==> config.mk <==
export PLATFORM = asap7
export DESIGN_NAME = hwpe_eai_frontend
export DESIGN_NICKNAME = d
export VERILOG_FILES = /design/src/rtl/hwpe_eai_frontend.sv
export SDC_FILE = /design/constraint.sdc
export NUM_CORES = 1
export LEC_CHECK = 0
export BUFFER_PORTS_ARGS = -buffer_cell BUFx4_ASAP7_75t_R
export CAP_MARGIN = 20
export CORE_MARGIN = 3
export CORE_UTILIZATION = 54
export CORNER = TC
export CTS_BUF_LIST = BUFx4_ASAP7_75t_R
export CTS_CLUSTER_SIZE = 30
export DETAILED_ROUTE_END_ITERATION = 10
export GPL_ROUTABILITY_DRIVEN = 0
export MAX_ROUTING_LAYER = M5
export PLACE_DENSITY_LB_ADDON = 0.05
export SLEW_MARGIN = 10
export SYNTH_ARGS = -nofsm -noshare
export SYNTH_HDL_FRONTEND = slang
export SYNTH_SLANG_ARGS = --single-unit
export TNS_END_PERCENT = 10
==> constraint.sdc <==
# times in ps, capacitances in fF
create_clock -name clk -period 310 [get_ports clk]
set_input_delay 62 -clock clk [delete_from_list [all_inputs] [get_ports clk]]
set_output_delay 62 -clock clk [all_outputs]
set_load 0.5 [all_outputs]
==> src/rtl/hwpe_eai_frontend.sv <==
// Purpose: HWPE-side EAI front end. Queues custom instructions in order, dispatches them to the core, returns one response each.
// Latency: accept->core_cmd_valid 2 cycles; core_done->eai_rsp_valid 1 cycle; illegal op accept->response 2 cycles.
// Backpressure: eai_req_ready drops when the command FIFO is full (reset instr always accepted); core/rsp ports are valid/ready.
//
// Ports: clk/rst (sync, active-high); eai_req_* request channel in; eai_rsp_* response channel out;
//        core_cmd_* command to HWPE core; core_done/core_result/core_err completion from core;
//        core_soft_rst one-cycle soft-reset pulse; busy = work outstanding.
module hwpe_eai_frontend #(
    parameter int unsigned DEPTH        = 4,
    parameter logic [6:0]  RESET_FUNCT7 = 7'h01,
    parameter logic [6:0]  MAX_FUNCT7   = 7'h0F
) (
    input  logic        clk,
    input  logic        rst,
    input  logic        eai_req_valid,
    output logic        eai_req_ready,
    input  logic [31:0] eai_req_instr,
    input  logic [31:0] eai_req_rs1,
    input  logic [31:0] eai_req_rs2,
    input  logic [1:0]  eai_req_itag,
    output logic        eai_rsp_valid,
    input  logic        eai_rsp_ready,
    output logic [31:0] eai_rsp_wdat,
    output logic [1:0]  eai_rsp_itag,
    output logic        eai_rsp_err,
    output logic        core_cmd_valid,
    input  logic        core_cmd_ready,
    output logic [6:0]  core_cmd_op,
    output logic [31:0] core_cmd_rs1,
    output logic [31:0] core_cmd_rs2,
    input  logic        core_done,
    input  logic [31:0] core_result,
    input  logic        core_err,
    output logic        core_soft_rst,
    output logic        busy
);

    localparam int unsigned AW = $clog2(DEPTH);
    localparam int unsigned PW = AW + 1;
    localparam logic [PW-1:0] PTR_ONE = PW'(1);

    typedef struct packed {
        logic [6:0]  op;
        logic [31:0] rs1;
        logic [31:0] rs2;
        logic [1:0]  itag;
        logic        ill;
    } cmd_t;

    typedef enum logic [2:0] {
        S_IDLE,
        S_ISSUE,
        S_WAIT,
        S_RESP,
        S_RRESP
    } state_t;

    cmd_t          mem [DEPTH];
    cmd_t          head;
    cmd_t          push_dat;
    logic [PW-1:0] wr_ptr;
    logic [PW-1:0] rd_ptr;
    logic          full;
    logic          empty;

    logic [6:0]    req_f7;
    logic          req_is_rst;
    logic          push;
    logic          rst_acc;
    logic          pop;

    state_t        state;
    state_t        state_nxt;
    logic          rst_pend;
    logic [1:0]    rst_itag;
    logic          soft_rst_q;
    logic [31:0]   rsp_wdat_q;
    logic          rsp_err_q;
    logic          cap_en;
    logic [31:0]   cap_wdat;
    logic          cap_err;

    // Only funct7 selects the operation; the rest of the word is not decoded here.
    logic          unused_instr_bits;
    assign unused_instr_bits = ^eai_req_instr[24:0];

    assign req_f7     = eai_req_instr[31:25];
    assign req_is_rst = (req_f7 == RESET_FUNCT7);

    // Extra pointer MSB distinguishes full from empty when the indices match.
    assign full  = (wr_ptr[AW] != rd_ptr[AW]) && (wr_ptr[AW-1:0] == rd_ptr[AW-1:0]);
    assign empty = (wr_ptr == rd_ptr);
    assign head  = mem[rd_ptr[AW-1:0]];

    // The soft-reset instruction bypasses the queue, so it is never blocked by a full FIFO.
    assign eai_req_ready = !rst && (!full || req_is_rst);
    assign push          = eai_req_valid && eai_req_ready && !req_is_rst;
    assign rst_acc       = eai_req_valid && eai_req_ready && req_is_rst;

    assign push_dat = '{op: req_f7, rs1: eai_req_rs1, rs2: eai_req_rs2,
                        itag: eai_req_itag, ill: (req_f7 > MAX_FUNCT7)};

    always_ff @(posedge clk) begin
        if (rst || rst_acc) begin
            wr_ptr <= '0;
            rd_ptr <= '0;
        end else begin
            if (push) wr_ptr <= wr_ptr + PTR_ONE;
            if (pop)  rd_ptr <= rd_ptr + PTR_ONE;
        end
    end

    always_ff @(posedge clk) begin
        if (push) mem[wr_ptr[AW-1:0]] <= push_dat;
    end

    always_ff @(posedge clk) begin
        if (rst) begin
            state      <= S_IDLE;
            rst_pend   <= 1'b0;
            rst_itag   <= '0;
            soft_rst_q <= 1'b0;
            rsp_wdat_q <= '0;
            rsp_err_q  <= 1'b0;
        end else begin
            state      <= state_nxt;
            soft_rst_q <= rst_acc;
            if (rst_acc) begin
                rst_pend <= 1'b1;
                rst_itag <= eai_req_itag;
            end else if (state == S_RRESP && eai_rsp_ready) begin
                rst_pend <= 1'b0;
            end
            if (cap_en) begin
                rsp_wdat_q <= cap_wdat;
                rsp_err_q  <= cap_err;
            end
        end
    end

    always_comb begin
        state_nxt      = state;
        pop            = 1'b0;
        cap_en         = 1'b0;
        cap_wdat       = '0;
        cap_err        = 1'b0;
        core_cmd_valid = 1'b0;
        core_cmd_op    = '0;
        core_cmd_rs1   = '0;
        core_cmd_rs2   = '0;
        eai_rsp_valid  = 1'b0;
        eai_rsp_wdat   = '0;
        eai_rsp_itag   = '0;
        eai_rsp_err    = 1'b0;
        case (state)
            S_IDLE: begin
                if (rst_pend) begin
                    state_nxt = S_RRESP;
                end else if (!empty) begin
                    if (head.ill) begin
                        // Illegal ops never reach the core; answer with an error directly.
                        state_nxt = S_RESP;
                        cap_en    = 1'b1;
                        cap_err   = 1'b1;
                    end else begin
                        state_nxt = S_ISSUE;
                    end
                end
            end
            S_ISSUE: begin
                core_cmd_valid = 1'b1;
                core_cmd_op    = head.op;
                core_cmd_rs1   = head.rs1;
                core_cmd_rs2   = head.rs2;
                if (core_cmd_ready) begin
                    if (core_done) begin
                        state_nxt = S_RESP;
                        cap_en    = 1'b1;
                        cap_wdat  = core_result;
                        cap_err   = core_err;
                    end else begin
                        state_nxt = S_WAIT;
                    end
                end
            end
            S_WAIT: begin
                if (core_done) begin
                    state_nxt = S_RESP;
                    cap_en    = 1'b1;
                    cap_wdat  = core_result;
                    cap_err   = core_err;
                end
            end
            S_RESP: begin
                eai_rsp_valid = 1'b1;
                eai_rsp_wdat  = rsp_wdat_q;
                eai_rsp_err   = rsp_err_q;
                eai_rsp_itag  = head.itag;
                if (eai_rsp_ready) begin
                    pop       = 1'b1;
                    state_nxt = S_IDLE;
                end
            end
            S_RRESP: begin
                eai_rsp_valid = 1'b1;
                eai_rsp_itag  = rst_itag;
                if (eai_rsp_ready) state_nxt = S_IDLE;
            end
            default: state_nxt = S_IDLE;
        endcase
        // A soft reset abandons whatever is in flight; its response is never sent.
        if (rst_acc) state_nxt = S_IDLE;
    end

    assign core_soft_rst = soft_rst_q;
    assign busy          = (state != S_IDLE) || !empty || rst_pend;

endmodule
==> results.yml, run 1 <==
status:
  outcome: "complete, but fails checks"
  violations: "setup timing"
layout:
  layout_commonest_cell: "DFFHQNx1"
  fin_cells: 2443
  fillers: 2261
  layout-drive-gt1-share_pct: 48.4
  synthToLayoutAreaGrowth_pct: 21.9
  layout_common_cells: "341 x DFFHQNx1, 292 x BUFx4, 270 x AO21x1"
  post-route-util_pct: 66.7
  diodes: 0
  nNetsFinal: 2400
global_route:
  grt_max_degree: 51
  overflow: 0
  track_usage_pct: 11.6
  grt_pass1_wl_um: 8290
  first_global_vias: 15600
worst_setup_path:
  critPathCaptureType: "output pin"
  critPathArrivalTime_ps: 345
  rr_worst_depth: 6
  required_ps: 248
  start_kind: "register"
  critical_path_class: "reg -> out"
  regToRegSetupSlack_ps: 4
  crit_fanout: 12
  regToRegStartpoint: "rd_ptr[1]"
  r2r_end: "mem[1][64]"
min_path:
  hold_start: "eai_rsp_ready"
  hold_path_end: "state[2]"
  worstHoldPathType: "in -> reg"
  min_path_cells: 4
placed_design:
  post-dp-hpwl_um: 3520
  io_buffer_count: 222
  dp_slack_ps: -44.0
  place_inst: 2162
timing:
  hold_viol: 0
  layout_setup_ws_ps: -97.1
  setup_viol: 110
  tightest_slew_ps: 107
  skew_ps: 5.74
  maxSlewViolCount: 0
  finalCriticalPeriod_ps: 407
  tns_ps: -9022
  post-route-period-util_pct: 131
  whs_ps: 9.03
  slew_headroom_pct: 66.7
  rsz0062_at_grt: "yes"
  fmax_mhz: 2460
detailed_routing:
  wire_per_inst_um: 2.27
  viasPerCell: 7.03
  wl_um: 5550
  drc: 0
  antenna_left: 0
  vias: 17200
  dr.pass1.iters: 4
  drt_iter0_markers: 396
synth:
  yosys_warnings: 1
  synth_top_area_share_pct: 43.1
  yosysTopAreaCell: "DFFHQNx1"
  synthCells: 1858
  syn_nets: 1995
  synth.distinct_cells: 30
  avgSynthCellArea_um2: 0.125
  synth_seq_cells: 344
  yosysSeqAreaShare_pct: 43.1
  netlist_area_um2: 233
  synthTopCellsByArea: "DFFHQNx1 43%, AO21x1 10%, OA211x2 9.0%"
power_and_ir_drop:
  p_leak_uw: 0.296
  max-vdd-ir-drop_mv: 4.74
  power.density_nw_per_um2: 14000
floorplanning:
  core_um2: 426
  die_h_um: 26.8
  dieArea_um2: 717
  rows: 76
  start_util_pct: 54.7
  fp.dieW_um: 26.8
  io-pin-count: 248
clock_network:
  insertion_delay_ps: 105
  cts_sinks: 344
  ctsRootBufferMaster: "BUFx4"
  clockBufferDepth: 3
  htreeDepth: 2
  cts_tree: "done"
  numCtsBuffers: 58
  clkTransAtPathRegs_ps: 19
job:
  cap_violations: 0
## routing by layer
layer	global-route usage [%]	up-vias	wire length (um)	share of wire, %
M1	-	6918	-	-
M2	19.8	9136	2100	38
M3	16.9	919	2510	45
M4	3.94	209	654	12
M5	2.87	0	280	5.0
M6	-	0	0	0
M7	-	-	0	0
## synthesized netlist by cell type
cell type	number
AND2x2	184
AND3x1	6
AND4x1	4
AND5x1	1
AND5x2	4
AO21x1	270
AO21x2	18
AO32x1	2
AOI21x1	5
BUFx2	96
BUFx3	45
BUFx4f	1
BUFx6f	4
DFFHQNx1	344
INVx1	195
NAND2x1	166
NAND3x2	1
NOR2x1	181
OA211x2	180
OA21x2	120
OA31x2	2
OA33x2	2
OAI21x1	6
OR2x2	2
OR3x1	5
OR4x1	2
OR5x1	5
XNOR2x1	1
XNOR2x2	4
XOR2x2	2
## worst max-delay path, stage by stage, from the launching register on
cell and delay (ps):
DFFHQNx3 80, BUFx12f 29, BUFx6f 25, OA211x2 36, OA33x2 38, INVx2 10
BUFx6f 16
## layout make-up
cell class | instances | area, um2 | share of cell area (%)
Clock buffer | 80 | 8.16 | 2.88
Clock inverter | 8 | 0.525 | 0.185
Inverter | 195 | 8.59 | 3.02
Multi-Input combinational cell | 1173 | 113 | 39.7
Sequential cell | 344 | 100 | 35.3
Tap cell | 152 | 4.43 | 1.56
Timing Repair Buffer | 491 | 49.2 | 17.3
## per-stage QoR
step | cell area [um2] | total power (uW)
final | 284 | 3970
after global routing | 284 | 4100
after CTS | 278 | 3970
after detailed placement | 258 | 3030
after global placement | 258 | 3020
after floorplan | 233 | 2780
## cell families (layout without fill, tap and decap cells)
| logic type | count (synthesis) | in the layout | share of synthesized area (%) |
|---|---|---|---|
| compound gates | 605 | 605 | 26.2 |
| simple gates | 561 | 561 | 21.6 |
| flops | 344 | 344 | 43.1 |
| buf+inv | 341 | 774 | 8.66 |
| xor+xnor | 7 | 7 | 0.488 |
## state kept, by name, indices dropped and copies added (netlist names), named ones only
name	flops
core_soft_rst	1
mem	296
rd_ptr	3
rsp_err_q	1
rsp_wdat_q	32
rst_itag	2
rst_pend	1
state	3
wr_ptr	3
## worst max-delay path by stage
stage	to	slack (ps)	cells after the start
final	eai_rsp_itag[1]	-97	6
after global placement	mem[1][62]	-43	7
after floorplan	core_cmd_op[1]	4	7
after detailed placement	mem[1][62]	-44	7
after CTS	core_cmd_rs1[11]	-98	6
after global routing	core_cmd_rs1[22]	-113	6
## power by group
group          internal [uW]  switching (uW)
clock                    463             464
sequential              1750             164
combinational            673             459
## what timing repair did
action | 4_1_cts | 5_1_grt
setup buffers | 2 | 1
hold endpoints to repair | 281 | 95
cloned | 1 | 3
setup endpoints to repair | 110 | 180
resized for setup | 32 | 34
hold buffers | 128 | 58
pin swaps | 4 | 11
Note: power is estimated with default switching activity, not from simulation.
==> run 2, diff against run 1 <==
- CORE_UTILIZATION: 54 -> 53
- CTS_BUF_LIST: BUFx4_ASAP7_75t_R -> BUFx16f_ASAP7_75t_R
==> results.yml, run 2 (synthesis results as in run 1) <==
worst_setup_path:
  critPathArrivalTime_ps: 321
  critical_path.slowest_cell: "DFFHQNx3"
  required_ps: 248
  regToRegStartpoint: "rd_ptr[1]"
  critPathCaptureType: "output pin"
  critical_path_class: "reg -> out"
  start_kind: "register"
  crit_top_cell: "BUFx12f"
  crit_fanout: 31
  cp_cell_sequence: "BUFx12f -> BUFx12f -> OA211x2 -> OA21x2 -> BUFx4"
  max_stage_delay_ps: 87
timing:
  slew_headroom_pct: 71.6
  setup_viol: 110
  post-route-period-util_pct: 124
  fmax_mhz: 2610
  hold_viol: 0
  layout_setup_ws_ps: -73.3
  finalCriticalPeriod_ps: 383
  rsz0062_at_grt: "yes"
  skew_ps: 8.48
  tightest_slew_ps: 91.0
  maxSlewViolCount: 0
layout:
  layout-drive-gt1-share_pct: 42.9
  layout_commonest_cell: "DFFHQNx1"
  diodes: 0
  largest_reg_flops: 296
  synthToLayoutAreaGrowth_pct: 16.8
  post-route-util_pct: 63.4
  fin_cells: 2221
  final_cell_area_um2: 272
  nNetsFinal: 2195
  layout_common_cells: "342 x DFFHQNx1, 270 x AO21x1, 198 x INVx1"
power_and_ir_drop:
  power.density_nw_per_um2: 14500
  power_uw: 3950
  max-vdd-ir-drop_mv: 6.60
  p_leak_uw: 0.291
placed_design:
  dp_slack_ps: -44.0
  place_inst: 2175
  placed_area_um2: 259
  post-dp-hpwl_um: 3630
  io_buffer_count: 222
clock_network:
  clockBufferDepth: 3
  insertion_delay_ps: 74
  clkTransAtPathRegs_ps: 18
  htreeDepth: 1
  numCtsBuffers: 19
  ctsRootBufferMaster: "BUFx16f"
  cts_sinks: 344
  cts_tree: "done"
  ctsHoldBuffers: 0
detailed_routing:
  drc: 0
  vias: 16000
  wl_um: 5290
  viasPerCell: 7.21
  drt_iter0_markers: 381
  antenna_left: 0
  dr.pass1.iters: 4
  wire_per_inst_um: 2.38
floorplanning:
  start_util_pct: 54.3
  rows: 76
  io-pin-count: 248
  core_um2: 429
  fp.dieW_um: 27.0
  die_h_um: 27.0
  dieArea_um2: 727
status:
  violations: "setup timing"
  outcome: "complete, but fails checks"
global_route:
  grtUsagem2_pct: 19.3
  grtUsagem3_pct: 15.3
  grt_max_degree: 50
  overflow: 0
  m4_usage_pct: 3.52
  track_usage_pct: 10.8
  first_global_vias: 14600
  busiest_layer: "M2"
  grt_pass1_wl_um: 7970
job:
  cap_violations: 0
min_path:
  hold_start: "eai_req_rs1[30]"
  worstHoldPathType: "in -> reg"
[run 2: cell types whose count changed in the layout (fill, tap and decap cells not counted), moves of 6 or more]
cell	previous run	this run
BUFx6f	22	48
BUFx2	186	0
BUFx16f	1	23
BUFx3	34	45
BUFx4f	11	29
NOR2x1	181	175
INVx1	191	198
BUFx10	12	3
BUFx4	292	183
NOR2x2	0	6
[run 2: repair_timing]
item                                    in CTS  in global routing
cloned                                       2                  4
resized for setup                           79                 27
pin swaps                                    9                 18
setup buffers                                2                  6
endpoints found under the setup margin     110                142
[run 2: where the power goes]
group | internal (uW) | leakage (uW) | switching (uW)
registers | 1750 | 0.0778 | 164
logic | 655 | 0.202 | 452
clock network | 474 | 0.0111 | 450
[run 2: through the flow]
stage	setup TNS (ps)	hold slack, ps
6_report	-5691	18.8
5_1_grt	-6508	14.2
4_1_cts	-5720	14.5
3_5_place_dp	-7947	64.8
3_3_place_gp	-7500	64.8
2_1_floorplan	0	63.4
[run 2: layout make-up]
class	instances	area (um2)
Clock buffer	21	6.74
Clock inverter	11	0.539
Sequential cell	344	100
Timing Repair Buffer	325	38.4
Multi-Input combinational cell	1173	113
Inverter	195	8.59
Fill cell	2348	157
Tap cell	152	4.43
[run 2: worst paths after layout]
check                           to  slack, ps  depth (start not counted)
hold / removal          mem[0][65]         19                          2
setup reg to reg        mem[1][27]          6                          6
hold reg to reg         mem[2][40]         65                          2
setup / recovery  core_cmd_rs1[14]        -73                          5
[run 2: worst max-delay path: cells and delay by family, from the launching register on]
family | cells | cell delay [ps]
compound gates | 2 | 66
buf+inv | 3 | 79
flops | 1 | 87
[run 2: routing by layer]
layer,part of all wire (%),routed length [um],up-vias
M1,-,-,6491
M2,40,2120,8571
M3,43,2300,786
M4,11,600,162
M5,5.2,276,0
M6,0,0,0
M7,0,0,-
==> run 3, diff against run 2 <==
- SLEW_MARGIN: 10 -> unset
- clock period: 310 -> 340 ps (I/O delays scaled with it)
==> results.yml, run 3 (synthesis results as in run 1) <==
detailed_routing:
  dr.pass1.iters: 4
  drc: 0
  antenna_left: 0
  drt_iter0_markers: 380
  wl_m3_um: 2340
  wl_um: 5320
  viasPerCell: 7.24
  routed.top_layer: "M5"
  m4WireLength_um: 600
  wl_m2_um: 2070
  wire_per_inst_um: 2.42
  vias: 15900
worst_setup_path:
  regToRegStartpoint: "rd_ptr[0]"
  start_kind: "register"
  endpoint: "core_cmd_rs2[13]"
  rr_worst_depth: 6
  critical_path.slowest_cell: "DFFHQNx3"
  critical_path_class: "reg -> out"
  crit_fanout: 32
  regToRegSetupSlack_ps: 25
  crit_top_cell: "BUFx12f"
  cp_cell_sequence: "BUFx12f -> BUFx12f -> OA211x2 -> OA21x2 -> BUFx4"
  critPathCaptureType: "output pin"
  path_depth: 5
  r2r_end: "mem[1][72]"
  required_ps: 272
  max_stage_delay_ps: 84
  worst-path-buf-inv: 3
  crit_family: "flip-flops"
  critPathArrivalTime_ps: 317
global_route:
  track_usage_pct: 11.0
  grt_max_degree: 50
  grt_pass1_wl_um: 8050
  overflow: 0
  first_global_vias: 14600
timing:
  fmax_mhz: 2590
  layout_setup_ws_ps: -45.5
  tns_ps: -3678
  finalCriticalPeriod_ps: 385
  post-route-period-util_pct: 113
  slew_headroom_pct: 59.1
  skew_ps: 7.20
  setup_viol: 108
  tightest_slew_ps: 131
  rsz0062_at_grt: "yes"
  whs_ps: 23.1
  hold_viol: 0
  maxSlewViolCount: 0
power_and_ir_drop:
  p_leak_uw: 0.283
  max-vdd-ir-drop_mv: 6.95
  power.density_nw_per_um2: 13200
layout:
  diodes: 0
  largest_reg_flops: 296
  post-route-util_pct: 62.6
  synthToLayoutAreaGrowth_pct: 15.2
  layout-drive-gt1-share_pct: 42.1
  final_cell_area_um2: 268
  layout_common_cells: "340 x DFFHQNx1, 270 x AO21x1, 220 x BUFx4"
  layout_commonest_cell: "DFFHQNx1"
  nNetsFinal: 2174
min_path:
  worstHoldPathType: "in -> reg"
placed_design:
  placed_area_um2: 257
  io_buffer_count: 222
  post-dp-hpwl_um: 3530
floorplanning:
  start_util_pct: 54.3
  die_h_um: 27.0
  core_um2: 429
  fp.dieW_um: 27.0
  dieArea_um2: 727
  rows: 76
  io-pin-count: 248
clock_network:
  htreeDepth: 1
  ctsRootBufferMaster: "BUFx16f"
  cts_tree: "done"
  clkTransAtPathRegs_ps: 23
  cts_sinks: 344
  numCtsBuffers: 19
  clockBufferDepth: 3
  insertion_delay_ps: 73
  ctsHoldBuffers: 0
status:
  outcome: "complete, but fails checks"
  violations: "setup timing"
job:
  cap_violations: 0
run 3: cell count changes in the layout (fill, tap and decap cells not counted), sizes merged:
cell | previous run | this run
INV | 206 | 208
CKINVDC | 0 | 1
BUF | 346 | 323
run 3: final cells by class:
cell class                      instances  area, um2
Multi-Input combinational cell       1173        113
Fill cell                            2303        161
Clock buffer                           19       6.09
Tap cell                              152       4.43
Inverter                              195       8.60
Sequential cell                       344        100
Timing Repair Buffer                  304       35.2
Clock inverter                         14       1.01
run 3: worst min-delay path by stage:
stage                                from          to  slack, ps  cells after the start
after floorplan                 mem[0][1]   mem[0][1]         63                      2
after global routing      eai_req_rs2[16]  mem[0][19]         21                      2
after global placement         mem[2][44]  mem[2][44]         65                      2
after detailed placement        mem[0][1]   mem[0][1]         65                      2
after CTS                 eai_req_rs1[30]  mem[0][65]         19                      2
final                     eai_req_rs1[11]  mem[0][46]         23                      2
run 3: metrics by stage:
step                total power [uW]  cells  worst slack [ps]
finish                          3550   2201             -45.5
global route                    3660   2201             -52.2
CTS                             3550   2195             -42.2
detailed placement              2760   2153             -15.0
global placement                2750   2153             -12.8
floorplan                       2530   1858              28.5
run 3: what timing repair did:
action / 4_1_cts / 5_1_grt
hold endpoints to repair: 0 / 0
cloned: 5 / 1
pin swaps: 0 / 6
resized for setup: 38 / 18
endpoints found under the setup margin: 110 / 110
setup buffers: 4 / 5
run 3: per-layer routing:
layer	up-vias	global-route usage, %
M1	6449	-
M2	8482	19.2
M3	830	15.6
M4	167	3.47
M5	0	3.14
M6	0	-
M7	-	-
run 3: report_power, final:
group | switching [uW] | internal (uW)
Sequential | 149 | 1590
Clock | 413 | 397
Combinational | 407 | 587
Total | 969 | 2580
